==> src/rtl/riscv_mc_sequencer.sv <==
// riscv_mc_sequencer: multi-cycle RV32I control sequencer.
// Steps FETCH/DECODE/EXEC/MEM/WB, owns the shared memory handshake with a
// bounded wait, and parks in TRAP on illegal opcodes or memory timeouts.
// Optional build macro: MC_PERF_CNT_EN adds the 32-bit instret counter;
// without it instret is tied to 0.
module riscv_mc_sequencer #(
  parameter int WAIT_MAX = 255,
  parameter int WAIT_W   = 8
) (
  input  logic        clk,
  input  logic        rst_n,
  input  logic [6:0]  instr_opcode,
  input  logic        br_cond,
  input  logic        mem_ready,
  output logic        mem_req,
  output logic        mem_we,
  output logic        addr_sel,
  output logic        ir_write,
  output logic        mdr_write,
  output logic        pc_write,
  output logic [1:0]  pc_src,
  output logic        reg_write,
  output logic [1:0]  wd_src,
  output logic [2:0]  state,
  output logic        retire,
  output logic        illegal,
  output logic        bus_err,
  output logic [31:0] instret
);

  typedef enum logic [2:0] {
    S_IDLE = 3'd0, S_FETCH = 3'd1, S_DECODE = 3'd2, S_EXEC = 3'd3,
    S_MEM  = 3'd4, S_WB    = 3'd5, S_TRAP   = 3'd7
  } state_t;

  typedef enum logic [3:0] {
    C_R, C_IALU, C_LOAD, C_STORE, C_BRANCH, C_JAL, C_JALR, C_LUI, C_AUIPC, C_ILL
  } cls_t;

  state_t            state_q, state_d;
  cls_t              cls_q, cls_dec;
  logic [WAIT_W-1:0] wait_q;
  logic              illegal_q, bus_err_q;
  logic              mem_wait, timeout;

  assign state   = state_q;
  assign illegal = illegal_q;
  assign bus_err = bus_err_q;

  // A request cycle without completion; the count includes the current
  // cycle, so WAIT_MAX unanswered request cycles trip the timeout and a
  // mem_ready in that same cycle still completes normally.
  assign mem_wait = (state_q == S_FETCH || state_q == S_MEM) && !mem_ready;
  assign timeout  = mem_wait && (wait_q == WAIT_W'(WAIT_MAX - 1));

  // Opcode classification, registered in DECODE.
  always_comb begin
    cls_dec = C_ILL;
    case (instr_opcode)
      7'b0110011: cls_dec = C_R;
      7'b0010011: cls_dec = C_IALU;
      7'b0000011: cls_dec = C_LOAD;
      7'b0100011: cls_dec = C_STORE;
      7'b1100011: cls_dec = C_BRANCH;
      7'b1101111: cls_dec = C_JAL;
      7'b1100111: cls_dec = C_JALR;
      7'b0110111: cls_dec = C_LUI;
      7'b0010111: cls_dec = C_AUIPC;
      default:    cls_dec = C_ILL;
    endcase
  end

  // Next state and strobes; idle mux selects are PC+4 and ALU result.
  always_comb begin
    state_d   = state_q;
    mem_req   = 1'b0;
    mem_we    = 1'b0;
    addr_sel  = 1'b0;
    ir_write  = 1'b0;
    mdr_write = 1'b0;
    pc_write  = 1'b0;
    pc_src    = 2'b10;
    reg_write = 1'b0;
    wd_src    = 2'b01;
    retire    = 1'b0;
    case (state_q)
      S_IDLE: state_d = S_FETCH;
      S_FETCH: begin
        mem_req = 1'b1;
        if (mem_ready) begin
          ir_write = 1'b1;
          state_d  = S_DECODE;
        end else if (timeout) begin
          state_d = S_TRAP;
        end
      end
      S_DECODE: state_d = (cls_dec == C_ILL) ? S_TRAP : S_EXEC;
      S_EXEC: begin
        case (cls_q)
          C_BRANCH: begin
            pc_write = 1'b1;
            pc_src   = br_cond ? 2'b01 : 2'b10;
            retire   = 1'b1;
            state_d  = S_FETCH;
          end
          C_JAL, C_JALR: begin
            reg_write = 1'b1;
            wd_src    = 2'b00;
            pc_write  = 1'b1;
            pc_src    = (cls_q == C_JAL) ? 2'b01 : 2'b00;
            retire    = 1'b1;
            state_d   = S_FETCH;
          end
          C_LOAD, C_STORE: state_d = S_MEM;
          default:         state_d = S_WB;
        endcase
      end
      S_MEM: begin
        mem_req  = 1'b1;
        addr_sel = 1'b1;
        mem_we   = (cls_q == C_STORE);
        if (mem_ready) begin
          if (cls_q == C_STORE) begin
            pc_write = 1'b1;
            retire   = 1'b1;
            state_d  = S_FETCH;
          end else begin
            mdr_write = 1'b1;
            state_d   = S_WB;
          end
        end else if (timeout) begin
          state_d = S_TRAP;
        end
      end
      S_WB: begin
        reg_write = 1'b1;
        wd_src    = (cls_q == C_LOAD) ? 2'b10 : 2'b01;
        pc_write  = 1'b1;
        retire    = 1'b1;
        state_d   = S_FETCH;
      end
      S_TRAP:  state_d = S_TRAP;
      default: state_d = S_TRAP;
    endcase
  end

  // State register and instruction class capture.
  always_ff @(posedge clk or negedge rst_n) begin
    if (!rst_n) begin
      state_q <= S_IDLE;
      cls_q   <= C_R;
    end else begin
      state_q <= state_d;
      if (state_q == S_DECODE) cls_q <= cls_dec;
    end
  end

  // Wait counter: counts unanswered request cycles, zero otherwise.
  always_ff @(posedge clk or negedge rst_n) begin
    if (!rst_n)                  wait_q <= '0;
    else if (mem_wait && !timeout) wait_q <= wait_q + WAIT_W'(1);
    else                         wait_q <= '0;
  end

  // Sticky fault flags, cleared only by reset.
  always_ff @(posedge clk or negedge rst_n) begin
    if (!rst_n) begin
      illegal_q <= 1'b0;
      bus_err_q <= 1'b0;
    end else begin
      if (state_q == S_DECODE && cls_dec == C_ILL) illegal_q <= 1'b1;
      if (timeout)                                 bus_err_q <= 1'b1;
    end
  end

`ifdef MC_PERF_CNT_EN
  logic [31:0] instret_q;
  assign instret = instret_q;

  // Retired-instruction counter, wraps naturally.
  always_ff @(posedge clk or negedge rst_n) begin
    if (!rst_n)      instret_q <= '0;
    else if (retire) instret_q <= instret_q + 32'd1;
  end
`else
  assign instret = '0;
`endif

endmodule

==> config.mk <==
export PLATFORM = asap7
export DESIGN_NAME = riscv_mc_sequencer
export DESIGN_NICKNAME = d
export VERILOG_FILES = /design/src/rtl/riscv_mc_sequencer.sv
export SDC_FILE = /design/constraint.sdc
export NUM_CORES = 1
export LEC_CHECK = 0
export BUFFER_PORTS_ARGS = -buffer_cell BUFx4_ASAP7_75t_R
export CELL_PAD_IN_SITES_DETAIL_PLACEMENT = 1
export CELL_PAD_IN_SITES_GLOBAL_PLACEMENT = 1
export CORE_MARGIN = 1
export CORE_UTILIZATION = 37
export CORNER = BC
export DETAILED_ROUTE_END_ITERATION = 10
export PLACE_DENSITY_LB_ADDON = 0.1
export SKIP_LAST_GASP = 1
export SLEW_MARGIN = 20
export SYNTH_ARGS = -nofsm -noshare
export SYNTH_HDL_FRONTEND = slang
export SYNTH_SLANG_ARGS = --single-unit
export TNS_END_PERCENT = 100
==> constraint.sdc <==
# times in ps, capacitances in fF
create_clock -name clk -period 250 [get_ports clk]
set_clock_uncertainty 10 [all_clocks]
set_input_delay 12.5 -clock clk [delete_from_list [all_inputs] [get_ports clk]]
set_output_delay 12.5 -clock clk [all_outputs]
set_load 2 [all_outputs]
**Word level (Yosys, flattened, before mapping)**

Index checks and enable logic that the tools add are counted.

- Flip-flop bits (word level): 17
- Input port bits: 11
- Word-level logic and storage cells: 70

- Eq/ne operators: 21
- Reductions and logical operators: 13
- Add/sub/neg operators: 1
- Muxes and demuxes: 30

Operators by type and width:

| operator | count |
|---|---|
| one-hot mux 4 bit (9 select lines) | 1 |
| == test 7 x 6 -> 1 bit, second input constant | 3 |
| == test 7 bit, second input constant | 3 |
| 2-to-1 mux 3 bit | 5 |
| one-hot mux 3 bit (5 select lines) | 1 |
| == test 7 x 5 -> 1 bit, second input constant | 2 |
| 2-to-1 mux 1 bit | 14 |
| == test 4 x 3 -> 1 bit, second input constant | 3 |
| adder 8 x 1 -> 8 bit, second input constant | 1 |
| == test 4 x 2 -> 1 bit, second input constant | 2 |
| == test 8 bit, second input constant | 1 |
| 2-to-1 mux 8 bit | 1 |
| one-hot mux 2 bit (2 select lines) | 2 |
| OR reduction 2 bit | 4 |
| == test 7 x 2 -> 1 bit, second input constant | 1 |
| == test 3 x 2 -> 1 bit, second input constant | 2 |
| == test 3 bit, second input constant | 2 |
| 2-to-1 mux 2 bit | 3 |
| one-hot mux 3 bit (2 select lines) | 1 |
| == test 4 bit, second input constant | 1 |
| logical AND 1 bit | 4 |
| == test 3 x 1 -> 1 bit, second input constant | 1 |
| zero test 3 bit | 1 |
| one-hot mux 1 bit (3 select lines) | 1 |
| 4 further kinds | 5 |

**Longest topological paths before layout**

Gate-level depths: netlist (run 1).

- Depth in word-level cells: 7
- Mapped depth: 7
- Depth with buffers taken out: 5

**Worst setup path after synthesis (run 1)**

Ideal clock, no wire load.

- Path kind: register to output
- From: reg cls_q[0]
- To: out retire
- Cell stages (with the launch flop): 8
- Data arrival time: 165.1 ps
- Path slack: 62.4 ps
- Cells stage by stage: DFFASRHQNx1 BUFx2 NOR2x1 OR3x1 OR4x1 INVx1 OR2x2 BUFx2

- Word-level cells in the longest chain between the ends: 4
- Elaborated cells between the ends (all ways): 9

RTL lines:

| item | line | source |
|---|---|---|
| start, declared | 41 | `cls_t cls_q, cls_dec;` |
| start signal, assigned | 154 | `if (state_q == S_DECODE) cls_q <= cls_dec;` |
| == test 4 x 3 -> 1 bit or == test 4 x 2 -> 1 bit (tied branches) | - |  |
| OR reduction 3 bit (no line) or 2-to-1 mux 1 bit (tied branches) | - |  |
| 2-to-1 mux 1 bit, on equally long branches | - |  |
| one-hot mux 1 bit (3 select lines) * | - |  |
| end, declared | 25 | `output logic retire,` |

Mark *: on every way between the ends. The rest lies on a longest branch, timed or not.

**Final worst setup path (run 1)**

- From: reg cls_q[0]
- To: out reg_write

- Word-level cells in the longest chain between the ends: 4
- Elaborated cells between the ends (all ways): 5

RTL lines:

| item | line | source |
|---|---|---|
| == test 4 x 3 -> 1 bit | 99 | `case (cls_q)` |
| OR reduction 2 bit * | 99 |  |
| 2-to-1 mux 1 bit * | 99 |  |
| one-hot mux 1 bit (2 select lines) * | 86 | `case (state_q)` |
| end, declared | 22 | `output logic reg_write,` |

Marks and branches as above.

==> impl_metrics.ini, run 1 <==
[logic_synthesis]
synth_area_per_cell_um2 = 0.1159
syn-cell-area_um2 = 19.13
synth_common_cells = BUFx2 (36), AND3x1 (17), DFFASRHQNx1 (17), INVx1 (17), NAND2x1 (10)
yosys_most_used_dff = DFFASRHQNx1
yosys_warnings = 1
yosysTopAreaCellShare = 0.3369
synth.most_common_cell = BUFx2
synth_area_leaders = DFFASRHQNx1 (34%), BUFx2 (14%), AND3x1 (7.8%)
synth-seq-cells = 17
synthCells = 165
yosysSeqAreaShare = 0.3369
yosys.area.top_type = DFFASRHQNx1
postSynth.asyncResetShare = 1.000
yosysUniqueCellTypes = 33

[cts]
cts.path.max_buffers = 2
path_clk_slew_ps = 21
htree_levels = 1
root_buffer = BUFx2
clock_latency_ps = 33
cts_hold_buffers = 3
numCtsBuffers = 3
cts_tree = built
ctsResizeCount = 0
cts_setup_buffers = 0
cts.sinks = 17

[status]
outcome = finished, final reports clean

[placed_design]
dp.cells = 253
placed_cell_area_um2 = 22.60
gp_congestion = 0.5237
dp_slack_ps = 51.63
dpl.hpwl_um = 337.8
numPortBuffers = 27

[die]
start_util = 0.3823
ioPinCount = 60
fp.dieArea_um2 = 84.46
chipWidth_um = 9.190
coreArea_um2 = 50.04
fp.dieH_um = 9.190
rows = 26

[finish]
finalNetCount = 220
multiInputGateArea_um2 = 8.865
instances_no_fill = 260
fillers = 363
area_growth_syn_to_layout_pct = 21.65
fin_area_um2 = 23.27
seq_area_um2 = 6.444
diodes = 0
drive_above_1_share = 0.2885

[worst_setup_path]
critPathCaptureType = output pin
path_max_fanout = 6
critical_path_class = flip-flop to output pin
arrival_ps = 214
startpoint_type = flip-flop
cp.required_ps = 228

[power]
power_mw = 0.5298
p_per_area_nw_per_um2 = 22770
ir_worst_vdd_v = 0.004367
leakage_nw = 12.44

[sta]
min_period_over_period = 0.9449
worst_slack_ps = 13.77
tightest_slew_ps = 57.76
setup_viol = 0
final_hold_viol_count = 0
setup-tns-final_ps = 0
slew_headroom = 0.8195
slew_viol_final = 0
grt_setup_unrepaired = false
fmax_mhz = 4233
min_period_ps = 236.2

[global_route]
grt_pass1_vias = 1470
grt_overflow_total = 0
grt_pass1_wl_um = 677
grt_max_degree = 18
grt_use_total = 0.06111

[route]
drt-initial-drc-count = 15
wl_m3_um = 195
routedWlPerCell_um = 1.546
wl_m2_um = 149
firstDrtPassIters = 2
via_count = 1425
m4_length_um = 35
routed_wl_um = 402
via_per_inst = 5.481
drc = 0
ant_nets = 0

[job]
max_cap_viol_count = 0

[worst_hold_path]
hp-class = input port to asynchronous set/reset pin
## layout by cell type (no fill, tap or decap), types with 2 or more instances in the layout
cell / synthesis / final
AND2x2: 5 / 5
AND3x1: 17 / 17
AND3x2: 2 / 2
AND4x1: 2 / 2
AO21x1: 5 / 5
AO32x1: 2 / 2
AOI21x1: 4 / 4
BUFx2: 36 / 6
BUFx4: 0 / 27
DFFASRHQNx1: 17 / 17
INVx1: 17 / 17
NAND2x1: 10 / 10
NOR2x1: 7 / 7
OA21x2: 3 / 3
OR2x2: 4 / 4
OR2x4: 2 / 2
OR3x1: 8 / 8
OR3x4: 2 / 2
OR4x1: 4 / 4
OR5x1: 2 / 2
TIEHIx1: 1 / 17
TIELOx1: 1 / 32
XOR2x2: 3 / 3
## flip-flops by register name (all words and copies together), names as in the netlist
signal	flops
illegal	1
state	3
bus_err	1
wait_q	8
cls_q	4
## layout make-up
cell class	instances	area share
tie cells	49	0.09211
flip-flops and latches	17	0.2769
clock buffers	4	0.01942
well taps	52	0.06516
inverters	19	0.03759
multi-input cells	89	0.3810
repair buffers	30	0.1278
## metrics by stage
step,hold slack (ps),util
global route,0.4941,0.4650
global placement,11.45,0.4516
finish,1.272,0.4650
CTS,0.09028,0.4650
floorplan,-14.40,-
detailed placement,11.29,0.4516
## power breakdown
part	switching, mW	leakage (nW)	internal (mW)
clock	0.0330	0.359	0.0432
sequential	0.0517	1.89	0.125
combinational	0.128	10.2	0.149
## kinds of logic after synthesis
logic type             after synthesis  share of synthesized area
flip-flops                          17                     0.3369
AO/OA/AOI/OAI                       17                    0.09604
XOR/XNOR                             4                    0.03354
other                                2                   0.004573
buffers and inverters               57                     0.1951
AND/OR/NAND/NOR                     68                     0.3338
## worst paths after layout
check | start | end | slack [ps] | cells after the start
max reg2reg | state[2]$_DFF_PN0_ | wait_q[6]$_DFF_PN0_ | 54 | 5
min reg2reg | bus_err$_DFFE_PN0P_ | bus_err$_DFFE_PN0P_ | 28 | 1
max | cls_q[0]$_DFFE_PN0P_ | reg_write | 14 | 6
max in group asynchronous | rst_n | cls_q[2]$_DFFE_PN0P_ | 215 | 3
min | rst_n | cls_q[0]$_DFFE_PN0P_ | 1 | 3
min in group clk | mem_ready | bus_err$_DFFE_PN0P_ | 5 | 4
## metal layers
layer | vias to the layer above | part of all wire | GRT usage
M1 | 548 | - | -
M2 | 764 | 0.37 | 0.1193
M3 | 84 | 0.49 | 0.1240
M4 | 29 | 0.087 | 0.02634
M5 | 0 | 0.052 | 0.02853
M6 | 0 | 0 | 0
M7 | - | 0 | 0
## worst max-delay path, cell delays in order, from the launching register on
cell         delay, ps
DFFASRHQNx1         60
NOR2x1              14
OR3x1               24
OR4x1               32
AOI21x1             15
OR2x2               17
BUFx4               17
(Power assumes the default switching activity.)
==> inputs of run 2 (changes only) <==
==> constraint.sdc (replaced) <==
# times in ps, capacitances in fF
create_clock -name clk -period 250 [get_ports clk]
set_clock_uncertainty 10 [all_clocks]
set_input_delay 12.5 -clock clk [delete_from_list [all_inputs] [get_ports clk]]
set_output_delay 12.5 -clock clk [all_outputs]
set_load 0.5 [all_outputs]
==> run 2 against run 1 <==
Die area unchanged. Clock-buffer cell count unchanged. Clock power increased by 1%. Combinational power decreased by 9.0%. Global-route usage decreased by 0.28 points. Final cell count increased by 0.38%. Largest cell class unchanged. Largest power group unchanged. Highest routed layer unchanged.
==> impl_metrics.ini, run 2 (synthesis results as in run 1) <==
[status]
outcome = finished, final reports clean

[die]
start_util = 0.3823
coreArea_um2 = 50.04
rows = 26
fp.dieArea_um2 = 84.46
chipWidth_um = 9.190
fp.dieH_um = 9.190
ioPinCount = 60

[power]
power_frac_seq = 0.349
combPwrFrac = 0.498
power_frac_clock = 0.153
power_mw = 0.5049
p_sw_frac = 0.3731
p_per_area_nw_per_um2 = 21630
ir_worst_vdd_v = 0.004044
p_switching_mw = 0.1884
leakage_nw = 12.49
p_int_mw = 0.3165

[worst_setup_path]
crit_chain = NOR2x1 -> OR3x1 -> OR4x1 -> AOI21x1 -> OR2x2 -> BUFx4
max_stage_delay_ps = 60
path_max_fanout = 6
critPathCaptureType = output pin
arrival_ps = 211
startpoint_type = flip-flop
cpMaxStageDelayCell = DFFASRHQNx1
critPathTopFamily = simple AND/OR/NAND/NOR gates
cp.required_ps = 228
worst-path-buf-inv = 1
critical_path_class = flip-flop to output pin

[cts]
clock_latency_ps = 33
cts_setup_buffers = 0
htree_levels = 1
numCtsBuffers = 3
path_clk_slew_ps = 23
cts.path.max_buffers = 2
cts.sinks = 17
cts_tree = built
root_buffer = BUFx2

[route]
routedWlPerCell_um = 1.464
drc = 0
firstDrtPassIters = 2
via_per_inst = 5.222
drt-initial-drc-count = 35
via_count = 1363
ant_nets = 0
routed_wl_um = 382

[sta]
min_period_ps = 233.7
tightest_slew_ps = 58.80
fmax_mhz = 4279
grt_setup_unrepaired = false
slew_headroom = 0.8162
min_period_over_period = 0.9349
slew_viol_final = 0
setup_viol = 0
final_hold_viol_count = 0
setup-tns-final_ps = 0

[finish]
layout_commonest_cell = TIELOx1
finalNetCount = 221
instances_no_fill = 261
multiInputGateArea_um2 = 8.865
drive_above_1_share = 0.2919
largest_register_ffs = 8
largest_register = wait_q
area_growth_syn_to_layout_pct = 22.03
seq_area_um2 = 6.444
fin_area_um2 = 23.34
fillers = 371
diodes = 0
final_cell_mix = TIELOx1 (32), BUFx4 (27)

[global_route]
grt_use_total = 0.05833
grt_max_degree = 18
grt_pass1_wl_um = 655
grt_overflow_total = 0
grt_pass1_vias = 1451

[placed_design]
placed_cell_area_um2 = 22.60
gp_congestion = 0.5173
numPortBuffers = 27
dp.cells = 253
dpl.hpwl_um = 325.5

[worst_hold_path]
hp-class = input port to flip-flop

[job]
max_cap_viol_count = 0
## run 2: cell types whose count changed in the layout (fill, tap and decap cells not counted)
cell | previous run | this run
BUFx2 | 6 | 7
## run 2: layout make-up
class / instances / share of cell area
Multi-Input combinational cell: 89 / 0.3798
Sequential cell: 17 / 0.2761
Timing Repair Buffer: 31 / 0.1305
Tie cell: 49 / 0.09182
Tap cell: 52 / 0.06496
Inverter: 19 / 0.03748
Clock buffer: 4 / 0.01936
## run 2: repair_timing
action                    in CTS  in global routing
hold endpoints to repair      19                  0
hold buffers                   4                  0
gates resized for setup        0                  0
## run 2: per-layer routing
layer | wire [µm] | GRT usage
M2 | 145 | 0.1146
M3 | 180 | 0.1199
M4 | 32 | 0.02107
M5 | 22 | 0.02853
M6 | 0 | 0
M7 | 0 | 0
## run 2: tightest hold or removal path: stages
cell and delay (ps):
BUFx2 10, BUFx4 19, OR3x1 14, NAND2x1 6
## run 2: final timing paths
check                                     startpoint                   to  slack, ps  cells after the start
worst max-delay path            cls_q[0]$_DFFE_PN0P_            reg_write         16                      6
min in group asynchronous                      rst_n   state[0]$_DFF_PN0_         11                      4
worst min-delay path                       mem_ready  bus_err$_DFFE_PN0P_          4                      4
worst min register to register   bus_err$_DFFE_PN0P_  bus_err$_DFFE_PN0P_         28                      1
max in group asynchronous                      rst_n  illegal$_DFFE_PN0P_        203                      4
worst max register to register    state[2]$_DFF_PN0_  wait_q[4]$_DFF_PN0_         55                      5
## run 2: power groups by stage
stage,registers (mW),clock network [mW],logic (mW)
6_report,0.176,0.0771,0.252
4_1_cts,0.177,0.0787,0.255
3_5_place_dp,0.180,0,0.252
2_1_floorplan,0.145,0,0.231
5_1_grt,0.180,0.0813,0.266
3_3_place_gp,0.179,0,0.251
## run 2: stage by stage
stage                     hold slack (ps)    util  setup slack (ps)
after global routing                2.949  0.4665             9.184
after floorplan                    -14.40       -             67.04
after CTS                           3.157  0.4665             14.71
after detailed placement            11.27  0.4516             54.08
after global placement              11.53  0.4516             56.96
final                               4.270  0.4665             16.29
==> inputs of run 3 (changes only) <==
--- a/config.mk
+++ b/config.mk
@@ -12,7 +12,7 @@
 export CORE_UTILIZATION = 37
 export CORNER = BC
 export DETAILED_ROUTE_END_ITERATION = 10
-export PLACE_DENSITY_LB_ADDON = 0.1
+export PLACE_DENSITY = 0.91
 export SKIP_LAST_GASP = 1
 export SLEW_MARGIN = 20
 export SYNTH_ARGS = -nofsm -noshare
==> run 3 against run 2 <==
First-iteration DRC count is 66% lower. Final cell count stayed put. Combinational power hardly changed. Die area stayed put. Routed wire length is 3.1% lower. Critical path depth stayed put. Final area stayed put. Sequential power hardly changed. Non-clock buffer count stayed put. Largest cell class unchanged.
==> impl_metrics.ini, run 3 (synthesis results as in run 1) <==
[power]
p_per_area_nw_per_um2 = 21630
power_frac_clock = 0.150
combPwrFrac = 0.500
power_mw = 0.5049
p_sw_frac = 0.3731
p_int_mw = 0.3165
leakage_nw = 12.49
ir_worst_vdd_v = 0.003537
p_switching_mw = 0.1884
power_frac_seq = 0.350

[cts]
cts_tree = built
cts.sinks = 17
clock_latency_ps = 33
cts.path.max_buffers = 2
path_clk_slew_ps = 22
numCtsBuffers = 3
root_buffer = BUFx2
ctsResizeCount = 0
htree_levels = 1

[finish]
drive_above_1_share = 0.2919
layout_commonest_cell = TIELOx1
diodes = 0
largest_register = wait_q
instances_no_fill = 261
area_growth_syn_to_layout_pct = 22.03
largest_register_ffs = 8
finalNetCount = 221
fillers = 388
final_cell_mix = TIELOx1 (32), BUFx4 (27)

[worst_setup_path]
cp.required_ps = 228
path_max_fanout = 6
worst-r2r-setup-slack_ps = 55
crit_chain = NOR2x1 -> OR3x1 -> OR4x1 -> AOI21x1 -> OR2x2 -> BUFx4
reg2reg_to = wait_q[6]$_DFF_PN0_
critical_path_class = flip-flop to output pin
critPathCaptureType = output pin
r2r_cells = 5
critPathLaunch = cls_q[0]$_DFFE_PN0P_
startpoint_type = flip-flop
cpMaxStageDelayCell = DFFASRHQNx1
worstReg2RegStart = state[2]$_DFF_PN0_
max_stage_delay_ps = 61
arrival_ps = 211

[route]
drt-initial-drc-count = 12
routedWlPerCell_um = 1.418
via_per_inst = 5.303
routed_wl_um = 370
drc = 0
firstDrtPassIters = 3
ant_nets = 0
via_count = 1384

[placed_design]
dp.cells = 253
gp_congestion = 0.5082
numPortBuffers = 27
dpl.hpwl_um = 318.3

[worst_hold_path]
hold_depth = 4
min_to = bus_err$_DFFE_PN0P_
hp-class = input port to flip-flop
min-delay-start = mem_ready

[sta]
tightest_slew_ps = 58.12
min_period_ps = 233.5
grt_setup_unrepaired = false
slew_headroom = 0.8184
hold_ws_ps = 6.099
setup_viol = 0
slew_viol_final = 0
min_period_over_period = 0.9341
final_hold_viol_count = 0
setup-tns-final_ps = 0
fmax_mhz = 4282

[die]
ioPinCount = 60
coreArea_um2 = 50.04
fp.dieArea_um2 = 84.46
chipWidth_um = 9.190
start_util = 0.3823
fp.dieH_um = 9.190
rows = 26

[global_route]
grt_use_m4 = 0.01916
grt_max_degree = 18
grt_pass1_vias = 1323
grtUsagem3 = 0.1049
grt_pass1_wl_um = 615
top_usage_layer = M2
grt_overflow_total = 0
grt_use_total = 0.05440
grtUsagem2 = 0.1144

[status]
outcome = finished, final reports clean

[job]
max_cap_viol_count = 0
[run 3: power groups by stage]
stage	clock network [mW]	logic (mW)	registers [mW]
2_1_floorplan	0	0.231	0.145
3_3_place_gp	0	0.250	0.179
3_5_place_dp	0	0.253	0.180
4_1_cts	0.0763	0.255	0.177
5_1_grt	0.0793	0.267	0.180
6_report	0.0755	0.253	0.177
[run 3: how the worst max path moves through the flow]
stage | endpoint | slack, ps
floorplan | wait_q[7]$_DFF_PN0_ | 67
global placement | reg_write | 57
detailed placement | reg_write | 54
CTS | reg_write | 15
global route | reg_write | 10
finish | reg_write | 16
[run 3: cell type report]
cell class | count | area (µm²) | area share
multi-input cells | 89 | 8.865 | 0.3798
flip-flops and latches | 17 | 6.444 | 0.2761
well taps | 52 | 1.516 | 0.06496
repair buffers | 31 | 3.047 | 0.1305
inverters | 19 | 0.8748 | 0.03748
clock buffers | 4 | 0.4520 | 0.01936
tie cells | 49 | 2.143 | 0.09182
[run 3: layer usage]
layer  wire length (µm)  vias to the layer above
M7                    0                        -
M3                  173                       81
M1                    -                      550
M2                  141                      727
M5                   22                        0
M6                    0                        0
M4                   32                       26
[run 3: metrics by stage]
step / util / worst slack, ps / instance area [µm²]
after floorplan: - / 67.04 / 21.18
after detailed placement: 0.4516 / 53.94 / 22.60
after global placement: 0.4516 / 57.17 / 22.60
final: 0.4665 / 16.48 / 23.34
after global routing: 0.4665 / 9.613 / 23.34
after CTS: 0.4650 / 15.46 / 23.27
[run 3: worst max-delay path, delay by kind of cell, from the launching register on]
kind | cells | cell delay, ps
DFF | 1 | 61
AOI/OAI and AO/OA | 1 | 14
and+or+nand+nor | 4 | 87
buffers and inverters | 1 | 16
[run 3: what timing repair did]
item | 4_1_cts | 5_1_grt
endpoints found under the hold margin | 19 | 3
setup buffers | 0 | 0
hold buffers | 3 | 1
